==> src/rtl/alu_serial_ctrl.sv <==
// rtl/alu_serial_ctrl.sv - bit-serial sequencer driving one external single-bit ALU slice
// Operands go out LSB-first over WIDTH cycles; the slice carry recirculates through carry_r.
module alu_serial_ctrl #(
  parameter int WIDTH = 8
) (
  input  logic             clk,
  input  logic             rst,
  input  logic             start,
  input  logic [1:0]       op,
  input  logic [WIDTH-1:0] a_in,
  input  logic [WIDTH-1:0] b_in,
  output logic             busy,
  output logic             done,
  output logic [WIDTH-1:0] result,
  output logic             carry_out,
  output logic             overflow,
  output logic             zero,
  output logic             alu_a,
  output logic             alu_b,
  output logic             alu_cin,
  output logic             alu_invertb,
  output logic [1:0]       alu_select,
  input  logic             alu_out,
  input  logic             alu_cout
);

  localparam logic [1:0] S_IDLE = 2'd0;
  localparam logic [1:0] S_RUN  = 2'd1;
  localparam logic [1:0] S_DONE = 2'd2;

  localparam int CW = (WIDTH > 2) ? $clog2(WIDTH) : 1;

  logic [1:0]       state;
  logic [1:0]       op_r;
  logic [WIDTH-1:0] a_sh;
  logic [WIDTH-1:0] b_sh;
  logic [WIDTH-1:0] res_sh;
  logic [CW-1:0]    cnt;
  logic             carry_r;

  logic [WIDTH-1:0] res_next;
  logic             last_bit;
  logic             logic_op;
  logic             running;

  assign running  = (state == S_RUN);
  assign res_next = {alu_out, res_sh[WIDTH-1:1]};
  assign last_bit = (cnt == CW'(WIDTH - 1));
  assign logic_op = ~op_r[1];

  assign busy        = running;
  assign done        = (state == S_DONE);
  assign alu_a       = running & a_sh[0];
  assign alu_b       = running & b_sh[0];
  assign alu_cin     = running & carry_r;
  assign alu_select  = op_r;
  assign alu_invertb = (op_r == 2'b11);

  always_ff @(posedge clk) begin
    if (rst) begin
      state     <= S_IDLE;
      op_r      <= 2'b00;
      a_sh      <= '0;
      b_sh      <= '0;
      res_sh    <= '0;
      cnt       <= '0;
      carry_r   <= 1'b0;
      result    <= '0;
      carry_out <= 1'b0;
      overflow  <= 1'b0;
      zero      <= 1'b0;
    end else begin
      case (state)
        S_IDLE, S_DONE: begin
          if (start) begin
            state   <= S_RUN;
            op_r    <= op;
            a_sh    <= a_in;
            b_sh    <= b_in;
            res_sh  <= '0;
            cnt     <= '0;
            carry_r <= (op == 2'b11);
          end else begin
            state <= S_IDLE;
          end
        end
        S_RUN: begin
          a_sh    <= a_sh >> 1;
          b_sh    <= b_sh >> 1;
          res_sh  <= res_next;
          carry_r <= alu_cout;
          cnt     <= cnt + 1'b1;
          // carry_r still holds the carry into the MSB here; alu_cout is the carry out of it
          if (last_bit) begin
            state     <= S_DONE;
            result    <= res_next;
            carry_out <= alu_cout & ~logic_op;
            overflow  <= (carry_r ^ alu_cout) & ~logic_op;
            zero      <= (res_next == '0);
          end
        end
        default: state <= S_IDLE;
      endcase
    end
  end

endmodule
==> config.mk <==
export PLATFORM = asap7
export DESIGN_NAME = alu_serial_ctrl
export DESIGN_NICKNAME = d
export VERILOG_FILES = /design/src/rtl/alu_serial_ctrl.sv
export SDC_FILE = /design/constraint.sdc
export NUM_CORES = 1
export LEC_CHECK = 0
export BUFFER_PORTS_ARGS = -buffer_cell BUFx2_ASAP7_75t_R
export CORE_UTILIZATION = 50
export CORNER = TC
export DETAILED_ROUTE_END_ITERATION = 10
export MAX_ROUTING_LAYER = M5
export PLACE_DENSITY = 0.82
export SETUP_SLACK_MARGIN = 15.0
export SKIP_LAST_GASP = 1
export SYNTH_ARGS = -nofsm -noshare
export SYNTH_HDL_FRONTEND = slang
export SYNTH_SLANG_ARGS = --single-unit
==> constraint.sdc <==
# times in ps, capacitances in fF
create_clock -name clk -period 210 [get_ports clk]
set_input_delay 0 -clock clk [delete_from_list [all_inputs] [get_ports clk]]
set_output_delay 0 -clock clk [all_outputs]
set_load 0.5 [all_outputs]
Word-level counts from Yosys, hierarchy flattened
Index checks and enable logic that the tools add are counted.
Widths: inputs -> output; s select.

word-level totals
  output and inout port bits = 19
  logic and storage cells = 45
  memories kept = 0
  register bits = 43
  memory bits (read-only) = 0
  RAM bits = 0
  latch bits = 0

cells by class
  eq/ne operators = 7
  div/mod/pow operators = 0
  magnitude comparators = 0
  $add $sub $neg = 1
  multipliers = 0
  bitwise gates (word level) = 6
  shifts and indexed selects = 0
  multiplexer cells = 13
  reduce and logical (&&, ||, !) cells = 7

operators with widths
  operator             count
  $pmux 8 s2           3
  $mux 8               3
  $logic_not 8->1      1
  $eq 2x2->1 const B   3
  $pmux 3 s2           1
  $reduce_and 2->1     3
  $and 1x1->1          5
  $ne 2x2->1 const B   2
  $pmux 2 s2           1
  $add 3x1->3 const B  1
  $eq 3x3->1 const B   1
  $mux 3               1
  $eq 2x1->1 const B   1
  $logic_not 2->1      1
  $mux 1               2
  $mux 2               1
  $pmux 1 s2           1
  $reduce_bool 2->1    1
  $reduce_or 2->1      1
  $xor 1x1->1          1

Logic depth before layout (Yosys ltp)
Gate-level depths: netlist of the first run.

  depth after elaboration = 4
  mapped depth = 4

Worst setup path after synthesis of the first run
No wires, ideal clock.

  path type = register to register
  from = reg state[0]
  to = reg cnt[1]
  path slack = 0.8 ps
  cell stages (with the launch flop) = 5
  data arrival time = 189.3 ps
  buffers on the path = 1
  period minus slack after synthesis = 209.2 ps
  cells stage by stage = DFFHQNx1 -> INVx1 -> BUFx2 -> AND4x1 -> OA31x2

between the ends
  word-level cells in the longest chain between the ends = 4
  elaborated cells on any way between the ends = 8
  those cells by class = eq/ne (3); mux (1); reduce/logical (4)

ends and longest elaborated chain
  element                                                           RTL line  text
  start, declared                                                   33        logic [1:0] state;
  start signal, assigned                                            61        state <= S_IDLE;
  start signal, assigned                                            76        state <= S_RUN;
  start signal, assigned                                            84        state <= S_IDLE;
  $eq 2x2->1 / $logic_not 2->1 (equally long branches)              73        case (state)
  $reduce_or 2->1                                                   73
  $ne 2x2->1 (no line) / $reduce_bool 2->1 (equally long branches)  --
  $reduce_and 2->1 (no line)                                        --
  end signal, assigned                                              92        cnt <= cnt + 1'b1;
  end, declared                                                     38        logic [CW-1:0] cnt;

Parallel ways exist; a longest one is shown, timed or not.
A chain may end at the register's enable or synchronous reset.

Worst setup path in the final report of the first run
  from = reg state[0]
  to = reg a_sh[7]

between the ends
  word-level cells in the longest chain between the ends = 4
  elaborated cells on any way between the ends = 8
  those cells by class = eq/ne (3); mux (1); reduce/logical (4)

ends and longest elaborated chain
  element                                                           RTL line  text
  $eq 2x2->1 / $logic_not 2->1 (equally long branches)              73
  $reduce_or 2->1                                                   73
  $ne 2x2->1 (no line) / $reduce_bool 2->1 (equally long branches)  --
  $reduce_and 2->1 (no line)                                        --
  end signal, assigned                                              78        a_sh <= a_in;
  end signal, assigned                                              88        a_sh <= a_sh >> 1;
  end, declared                                                     35        logic [WIDTH-1:0] a_sh;

Parallel ways exist; a longest one is shown, timed or not.

==> results of run 1 <==
==> layer usage <==
metal / wire length [µm] / part of all wire
M4: 77 / 0.11
M2: 243 / 0.35
M5: 25 / 0.036
M7: 0 / 0
M6: 0 / 0
M3: 353 / 0.50
==> timing repair <==
| action | in CTS | in global routing |
|---|---|---|
| setup buffers | 2 | 9 |
| setup endpoints to repair | 44 | 44 |
| hold buffers | 41 | 0 |
| endpoints found under the hold margin | 33 | 0 |
| cloned | 1 | 6 |
| pin swaps | 0 | 15 |
| gates resized for setup | 5 | 15 |
==> cells by family after synthesis <==
logic type | count (synthesis)
compound gates | 83
buf+inv | 65
simple gates | 49
flops | 42
xor+xnor | 1
==> cells in the final DEF (no fill, tap or decap), types with 2 or more instances in the layout <==
master and count:
AND2x2 3, AND3x1 15, AND4x1 12, AND5x1 3, AO32x1 14, AOI211x1 8, BUFx12f 2, BUFx2 86
BUFx3 23, BUFx4 3, BUFx6f 8, DFFHQNx1 41, INVx1 41, INVx3 3, INVx5 2, NAND2x2 2
NOR2x1 8, OA211x2 28, OA21x2 26, OA31x2 2, OR2x2 2, OR3x1 2, OR3x2 2
==> cell usage after synthesis <==
cell	count
AO33x2	1
NOR3x1	1
BUFx2	21
AND3x1	15
XNOR2x2	1
OA31x2	2
OAI21x1	1
AOI211x1	8
AO32x1	14
OR3x2	1
BUFx6f	1
AO21x1	1
DFFHQNx1	42
OA211x2	28
NOR2x1	8
AND2x2	3
NAND2x1	2
AO221x1	1
INVx2	1
AND5x1	3
OR2x2	2
OA21x2	26
AO21x2	1
INVx1	42
OR3x1	2
AND4x1	12
==> flip-flops by register name (all words and copies together), names as in the netlist <==
name	count
zero	1
a_sh	8
carry_r	1
state	2
alu_select	2
result	8
cnt	3
overflow	1
carry_out	1
b_sh	8
res_sh	7
==> area by class of cell <==
| cell class | count | area share |
|---|---|---|
| inverters | 43 | 0.0473 |
| clock inverters | 3 | 0.00596 |
| well taps | 56 | 0.0393 |
| clock buffers | 5 | 0.00876 |
| multi-input cells | 134 | 0.361 |
| flip-flops and latches | 42 | 0.295 |
| repair buffers | 118 | 0.243 |
==> path summary, 6_finish.rpt <==
| kind | start | to | slack (ps) | depth (start not counted) |
|---|---|---|---|---|
| worst max-delay path | state[0] | a_sh[7] | -15 | 6 |
| worst min-delay path | alu_cout | carry_out | 0.8 | 4 |
| worst max register to register | state[0] | a_sh[7] | -15 | 6 |
| worst min register to register | result[7] | result[7] | 57 | 1 |
==> per-stage QoR <==
step / setup TNS (ps) / std cells / power, µW / util
after floorplan: 0 / 240 / 316 / -
after global placement: 0 / 334 / 336 / 0.605
after detailed placement: -0.475 / 334 / 337 / 0.605
after CTS: -252 / 386 / 459 / 0.673
after global routing: -500 / 401 / 483 / 0.708
final: -346 / 401 / 473 / 0.708
==> power breakdown <==
group	total [µW]	leakage, µW	switching (µW)	internal [µW]
logic	103	0.0318	44.3	59.0
clock network	118	0.000622	86.7	31.5
registers	251	0.00937	4.46	247
==> worst max-delay path, cell delays in order (launching register included) <==
cell and delay [ps]:
DFFHQNx2 76, BUFx6f 27, BUFx12f 19, NAND2x2 19, BUFx6f 25, OA211x2 27, OA21x2 21
==> results.txt, run 1 <==
outcome -> complete, but fails checks
Area Overhead vs Synth -> 35.9%
DP HPWL -> 403 µm
worst setup path category -> register to register
GRT M2 Usage -> 0.178
endpoints failing setup -> 36
sequential cell area fraction in the yosys report -> 0.400
overflow left after global routing -> 0
Clock Path Buffers -> 2
# diodes -> 0
number of synthesized register bits -> 42
Residual DRC -> 0
Final Slew Violations -> 0
Worst EP arrival -> 271 ps
die area -> 96.5 µm²
Crit Path Max Fanout -> 7
# fillers -> 246
area occupied by multi-input gates -> 15.0 µm²
Fin Clk Skew -> 5.92 ps
WL per Instance -> 1.75 µm
xor/xnor share of the synthesized area -> 0.00524
busiest grt layer -> M2
leak pwr -> 0.0418 µW
Final Hold Fails -> 0
RSZ-0062 raised after global routing -> yes
fmax -> 4440 MHz
row cnt -> 28
H-tree depth -> 2
max_cap viols -> 0
Critical Path Source Type -> register
post-synthesis simple-gate area fraction -> 0.152
pre-CTS setup slack -> -0.475 ps
die width -> 9.82 µm
Peak VDD IR -> 2.96 mV
synth warn -> 1
Iter 0 DRT Violations -> 69
Num CTS Buffers -> 5
gpl congestion -> 0.555
share of post-route cells with drive strength above 1 -> 0.571
Root Buffer -> BUFx2
Pwr Density -> 11,400 nW/µm²
Top Ports -> 42
post-synthesis area per instance -> 0.128 µm²
Adder-Cell Fraction of Synth Area -> 0
clk slew on worst S/H paths -> 43 ps
main combinational cell family by area after synthesis -> compound AO/OA/AOI/OAI gates
Synth area leaders -> DFFHQNx1 (40%), OA211x2 (11%), OA21x2 (8.7%)
syn nets -> 263
final period utilization -> 1.07
Final WS setup -> -15.1 ps
post-synthesis cell count -> 240
Worst-Margin Slew -> 67.3 ps
Tmin final -> 225 ps
top-area cell type share of the netlist area -> 0.400
largest net degree at the start of global routing -> 43
DR vias/cell -> 6.85
Sink Count -> 42
total number of vias -> 2,748
M4 Resource Use GR -> 0.0237
Final #Nets -> 367
failing checks -> negative setup slack
Netlist cell types -> 26
Rel. slew slack -> 0.790
Post-Place Cell Area -> 35.6 µm²
M3 Use GR -> 0.175
Port Buffers -> 41
CTS tree -> done
Compound-Gate Fraction of Synth Area -> 0.326
gr usage total -> 0.108
WP data required -> 256 ps
Starting Density -> 0.521
clock network latency to the later pin of the worst-skew pair -> 57 ps
CORE AREA -> 58.8 µm²
final instance area -> 41.6 µm²
Mapped Area -> 30.6 µm²
Worst Hold Class -> primary input to register
CP Capture Type -> register
via count of the first global-routing pass -> 2,495
FF+latch area -> 12.3 µm²
global-route wire length before repair -> 1080 µm
TritonRoute pass-1 iters -> 4
cell taking the most area after synthesis -> DFFHQNx1
die extent in y -> 9.82 µm
final WL -> 700 µm
ANT nets after route -> 0
WHS -> 0.849 ps
Power figures use the tool's default switching activity.
==> run 2, diff against run 1 <==
CORE_MARGIN = 1.5   (was not set)
RECOVER_POWER = 50   (was not set)
==> run 2 against run 1 <==
Effect of this change:
- the run still ends with negative setup slack unresolved
- utilization up 2.6 points
- count of clock-buffer cells in the layout up 3
- clock power up 54%
- hold slack better by 0.36 ps
- die area up 21%
- clock skew up 0.12 ps
- maximum frequency up 3.0%
- final cell count up 0.25%
- flip-flop and latch count unchanged
- register-to-register slack better by 9 ps
- largest power group unchanged
- via count up 3.3%
- critical path type is now register to output port
==> results.txt, run 2 (same netlist as run 1, synthesis figures left out) <==
outcome -> complete, but fails checks
failing checks -> negative setup slack
Final Hold Fails -> 0 (unchanged)
final WL -> 785 µm (+12%)
Worst Hold Class -> primary input to register
share of post-route cells with drive strength above 1 -> 0.578 (+0.00702)
leak pwr -> 0.0445 µW (+6.4%)
TritonRoute pass-1 iters -> 5 (+1)
FF-to-FF setup slack -> -6 ps (+9 ps)
r2r worst-path depth -> 5 (-1)
clock network latency to the later pin of the worst-skew pair -> 57 ps (about the same)
Final #Nets -> 368 (+0.27%)
FF-to-FF Start -> state[0]
Worst-Margin Slew -> 72.0 ps (+4.67 ps)
DR vias/cell -> 7.06 (+3.1%)
Crit Path Max Fanout -> 4 (-3)
fmax -> 4580 MHz (+3.0%)
Starting Density -> 0.521 (unchanged)
DP HPWL -> 413 µm (+2.3%)
# diodes -> 0 (unchanged)
setup_tns -> -103 ps (+244 ps)
Port Buffers -> 41 (unchanged)
Sink Count -> 42 (unchanged)
Iter 0 DRT Violations -> 54 (-22%)
commonest non-fill, non-tap cell in the layout -> BUFx2
gr usage total -> 0.104 (-0.00457)
CORE AREA -> 58.8 µm² (unchanged)
CP Capture Type -> output port
row cnt -> 28 (unchanged)
max_cap viols -> 0 (unchanged)
Num CTS Buffers -> 5 (unchanged)
total number of vias -> 2,840 (+3.3%)
CTS tree -> done
Root Buffer -> BUFx2
final period utilization -> 1.04 (-0.0312)
gpl congestion -> 0.550 (-0.90%)
hold_sp -> start
Area Overhead vs Synth -> 40.9%
Pwr Density -> 12,600 nW/µm² (+11%)
Critical Path Source Type -> register
RSZ-0062 raised after global routing -> yes
ANT nets after route -> 0 (unchanged)
clk slew on worst S/H paths -> 39 ps (-4 ps)
Residual DRC -> 0 (unchanged)
via count of the first global-routing pass -> 2,549 (+2.2%)
Top Ports -> 42 (unchanged)
GRT M2 Usage -> 0.180 (+0.00185)
Clock Path Buffers -> 2 (unchanged)
die extent in y -> 10.8 µm (+10%)
worst setup path category -> register to output port
largest net degree at the start of global routing -> 26 (-40%)
worst hold endpoint -> b_sh[7]
die width -> 10.8 µm (+10%)
M4 Resource Use GR -> 0.0216 (-0.00210)
WL per Instance -> 1.95 µm (+12%)
global-route wire length before repair -> 1200 µm (+11%)
overflow left after global routing -> 0 (unchanged)
die area -> 117 µm² (+21%)
Cells on Worst Hold Path -> 3 (-1)
reg-to-reg endpoint -> res_sh[6]
H-tree depth -> 2 (unchanged)
Top Registers -> a_sh (8), b_sh (8), result (8)
Peak VDD IR -> 4.19 mV (+42%)
Rel. slew slack -> 0.775 (-0.0146)
Worst EP arrival -> 219 ps (-52 ps)
Final WS setup -> -8.51 ps (+6.55 ps)
Final Slew Violations -> 0 (unchanged)
M3 Use GR -> 0.161 (-0.0133)
commonest non-fill, non-tap cells in the layout -> BUFx2 (83), INVx1 (41), DFFHQNx1 (41), OA211x2 (28), OA21x2 (26)
post-route total power -> 542 µW (+15%)
endpoints failing setup -> 30 (-17%)
Fin Clk Skew -> 6.04 ps (+0.121 ps)
busiest grt layer -> M2
WP data required -> 210 ps (-46 ps)
Tmin final -> 219 ps (-6.55 ps)
[run 2: worst max-delay path by stage]
stage	start	end	slack [ps]	cells after the start
after floorplan	cnt[0]	result[0]	5	4
after global placement	state[0]	overflow	-4	3
after detailed placement	state[0]	overflow	-8	3
after CTS	state[1]	done	-7	4
after global routing	state[0]	alu_cin	-16	5
final	state[0]	alu_cin	-9	5
[run 2: repair_timing]
item	CTS	global route
setup buffers	9	4
gates cloned	7	2
endpoints found under the hold margin	32	0
setup endpoints to repair	42	45
hold buffers	41	0
pin swaps	3	1
gates resized for setup	35	10
[run 2: metal layers]
layer | part of all wire | wire [µm]
M2 | 0.36 | 280
M3 | 0.48 | 377
M4 | 0.11 | 87
M5 | 0.050 | 39
M6 | 0 | 0
M7 | 0 | 0
[run 2: layout make-up]
| class | count | area (µm²) |
|---|---|---|
| Clock buffer | 8 | 1.12 |
| Fill cell | 254 | 15.7 |
| Inverter | 43 | 1.92 |
| Multi-Input combinational cell | 137 | 15.7 |
| Sequential cell | 42 | 12.3 |
| Tap cell | 56 | 1.63 |
| Timing Repair Buffer | 116 | 10.5 |
[run 2: critical path: stages (launching register included)]
cell and delay, ps:
DFFHQNx2 79, INVx3 19, BUFx6f 23, NAND2x2 12
NOR2x1 11, BUFx3 17
[run 2: stage by stage]
| stage | util | hold WS [ps] | std cells | area (µm²) | setup WS (ps) |
|---|---|---|---|---|---|
| floorplan | - | 18.4 | 240 | 30.8 | 5.03 |
| global placement | 0.598 | 37.5 | 331 | 35.2 | -4.44 |
| detailed placement | 0.598 | 38.0 | 331 | 35.2 | -7.53 |
| CTS | 0.718 | 0.268 | 396 | 42.2 | -6.89 |
| global route | 0.734 | -1.19 | 402 | 43.1 | -16.5 |
| finish | 0.734 | 1.21 | 402 | 43.1 | -8.51 |
[run 2: power by group]
group	switching [µW]	internal (µW)	leakage [µW]
Sequential	4.79	247	0.00937
Clock	82.0	99.8	0.00150
Combinational	48.2	60.8	0.0336
Total	135	407	0.0445
==> run 3, diff against run 2 <==
PLACE_DENSITY = 0.85   (was 0.82)
==> run 3 against run 2 <==
Effect of this change:
- the run still ends with negative setup slack unresolved
- global-route usage shrank 0.10 points
- register-to-register slack worse by 7 ps
- worst setup slack lost 4.5 ps
- clock power about the same
- power grew 1.3%
- sequential share of layout area fell by 0.29 points
- utilization increased by 0.77 points
- first-iteration DRC count is 35% higher
- clock skew down 0.26 ps
- hold slack improved by 0.40 ps
- final cell count grew 1.5%
- combinational power grew 6%
- critical path type is now register to register
- largest cell class unchanged
- largest power group unchanged
==> results.txt, run 3 (same netlist as run 1, synthesis figures left out) <==
outcome -> complete, but fails checks
failing checks -> negative setup slack
Cells on Worst Hold Path -> 4 (+1)
Final Slew Violations -> 0 (unchanged)
Port Buffers -> 41 (unchanged)
Slowest-stage cell, CP -> DFFHQNx2
Top Ports -> 42 (unchanged)
endpoints failing setup -> 33 (+10%)
Final WS setup -> -13.0 ps (-4.47 ps)
total number of vias -> 2,795 (-1.6%)
global-route wire length before repair -> 1190 µm (-0.92%)
Clock Path Buffers -> 2 (unchanged)
Iter 0 DRT Violations -> 73 (+35%)
Worst Hold Class -> primary input to register
Residual DRC -> 0 (unchanged)
r2r worst-path depth -> 6 (+1)
die extent in y -> 10.8 µm (unchanged)
share of post-route cells with drive strength above 1 -> 0.582 (+0.00435)
DR vias/cell -> 6.85 (-3.0%)
final instance area -> 43.6 µm² (+1.0%)
clock network latency to the later pin of the worst-skew pair -> 58 ps (about the same)
Switch Pwr -> 135 µW (+0.17%)
commonest non-fill, non-tap cell in the layout -> BUFx2
Final Hold Fails -> 0 (unchanged)
DP HPWL -> 428 µm (+3.7%)
Num CTS Buffers -> 5 (unchanged)
Pint -> 414 µW (+1.7%)
TritonRoute pass-1 iters -> 4 (-1)
commonest non-fill, non-tap cells in the layout -> BUFx2 (82), INVx1 (41), DFFHQNx1 (41), OA211x2 (28), OA21x2 (26)
WL M2 -> 279 µm (-0.36%)
CORE AREA -> 58.8 µm² (unchanged)
M4 wire len -> 72 µm (-17%)
Clk network pwr share -> 0.332 (-0.003)
die width -> 10.8 µm (unchanged)
worst-path cell chain -> BUFx3 > BUFx6f > BUFx12f > BUFx4 > OA211x2 > OA21x2
fmax -> 4480 MHz (-2.0%)
FF-to-FF setup slack -> -13 ps (-7 ps)
setup_tns -> -165 ps (-62.8 ps)
Pwr Density -> 12,600 nW/µm² (+0.24%)
worst setup path category -> register to register
WL per Instance -> 1.91 µm (-2.3%)
H-tree depth -> 2 (unchanged)
max_cap viols -> 0 (unchanged)
Worst-Margin Slew -> 67.9 ps (-4.05 ps)
final period utilization -> 1.06 (+0.0213)
Largest stage delay, worst path -> 77 ps (-2 ps)
Logic pwr share -> 0.211 (+0.010)
pre-CTS setup slack -> 3.58 ps (+11.1 ps)
reg-to-reg endpoint -> res_sh[5]
WP buf/inv -> 4 (+1)
Tmin final -> 223 ps (+4.47 ps)
Fin Clk Skew -> 5.78 ps (-0.255 ps)
Area Overhead vs Synth -> 42.4%
Sink Count -> 42 (unchanged)
Top Registers -> a_sh (8), b_sh (8), result (8)
post-route total power -> 549 µW (+1.3%)
ANT nets after route -> 0 (unchanged)
overflow left after global routing -> 0 (unchanged)
Post-Place Cell Area -> 35.7 µm² (+1.6%)
row cnt -> 28 (unchanged)
clk slew on worst S/H paths -> 42 ps (+3 ps)
CP Capture Type -> register
Sw Share -> 0.246 (-0.00277)
Crit Path Max Fanout -> 5 (+1)
final WL -> 778 µm (-0.89%)
largest net degree at the start of global routing -> 43 (+65%)
sequential share of power -> 0.458 (-0.006)
gr usage total -> 0.103 (-0.00103)
Worst EP arrival -> 281 ps (+62 ps)
hold_sp -> alu_cout
RSZ-0062 raised after global routing -> yes
Rel. slew slack -> 0.788 (+0.0127)
die area -> 117 µm² (unchanged)
M3 Wirelength -> 393 µm (+4.2%)
Root Buffer -> BUFx2
Starting Density -> 0.521 (unchanged)
WP data required -> 268 ps (+58 ps)
Finished Core Util -> 0.741 (+0.00769)
CP top delay family -> buffers and inverters
CTS tree -> done
Final #Nets -> 374 (+1.6%)
Critical Path Source Type -> register
leak pwr -> 0.0454 µW (+2.1%)
FF-to-FF Start -> state[0]
worst hold endpoint -> carry_out
Peak VDD IR -> 4.04 mV (-3.6%)
gpl congestion -> 0.571 (+3.9%)
via count of the first global-routing pass -> 2,514 (-1.4%)
# diodes -> 0 (unchanged)
-- run 3: cell types whose count changed in the layout (fill, tap and decap cells not counted), moves of 2 or more --
cell	delta
BUFx4	-2
BUFx6f	+4
BUFx3	+6
NAND2x2	-3
-- run 3: layer usage --
layer,GRT usage,share of wire,vias to the layer above
M1,-,-,1085
M2,0.179,0.36,1450
M3,0.156,0.51,221
M4,0.0241,0.093,39
M5,0.0235,0.042,0
M6,-,0,0
M7,-,0,-
-- run 3: stage by stage --
stage	hold slack (ps)	cells
6_report	1.61	408
3_5_place_dp	42.7	336
4_1_cts	2.21	400
5_1_grt	2.46	408
3_3_place_gp	42.4	336
2_1_floorplan	18.4	240
-- run 3: power by group through the flow --
stage / sequential, µW / combinational [µW] / clock [µW]
2_1_floorplan: 263 / 53.3 / 0
3_3_place_gp: 262 / 74.6 / 0
3_5_place_dp: 262 / 75.4 / 0
4_1_cts: 251 / 104 / 180
5_1_grt: 252 / 119 / 186
6_report: 252 / 116 / 182
-- run 3: what timing repair did --
| action | CTS | global route |
|---|---|---|
| hold buffers | 41 | 0 |
| setup buffers | 11 | 6 |
| resized for setup | 36 | 10 |
| setup endpoints to repair | 40 | 45 |
| pin swaps | 2 | 14 |
| hold endpoints to repair | 31 | 0 |
| gates cloned | 4 | 2 |
-- run 3: worst reg2reg max path: stages (launching register included) --
cell and delay [ps]:
DFFHQNx2 77, BUFx3 27, BUFx6f 18, BUFx12f 18, BUFx4 28, OA211x2 31
OA21x2 24
-- run 3: worst max path at each step --
stage	start	cells past startpoint	to	slack (ps)
after floorplan	cnt[0]	4	result[0]	5
after global placement	state[0]	3	overflow	8
after detailed placement	state[0]	3	overflow	4
after CTS	state[0]	5	alu_cin	-5
after global routing	state[0]	5	alu_cin	-18
final	state[0]	6	res_sh[5]	-13
-- run 3: final cells by class --
cell class | count | area, µm²
well taps | 56 | 1.63
repair buffers | 124 | 11.3
clock buffers | 8 | 1.12
fillers | 250 | 15.2
flip-flops and latches | 42 | 12.3
inverters | 43 | 1.94
multi-input cells | 135 | 15.3
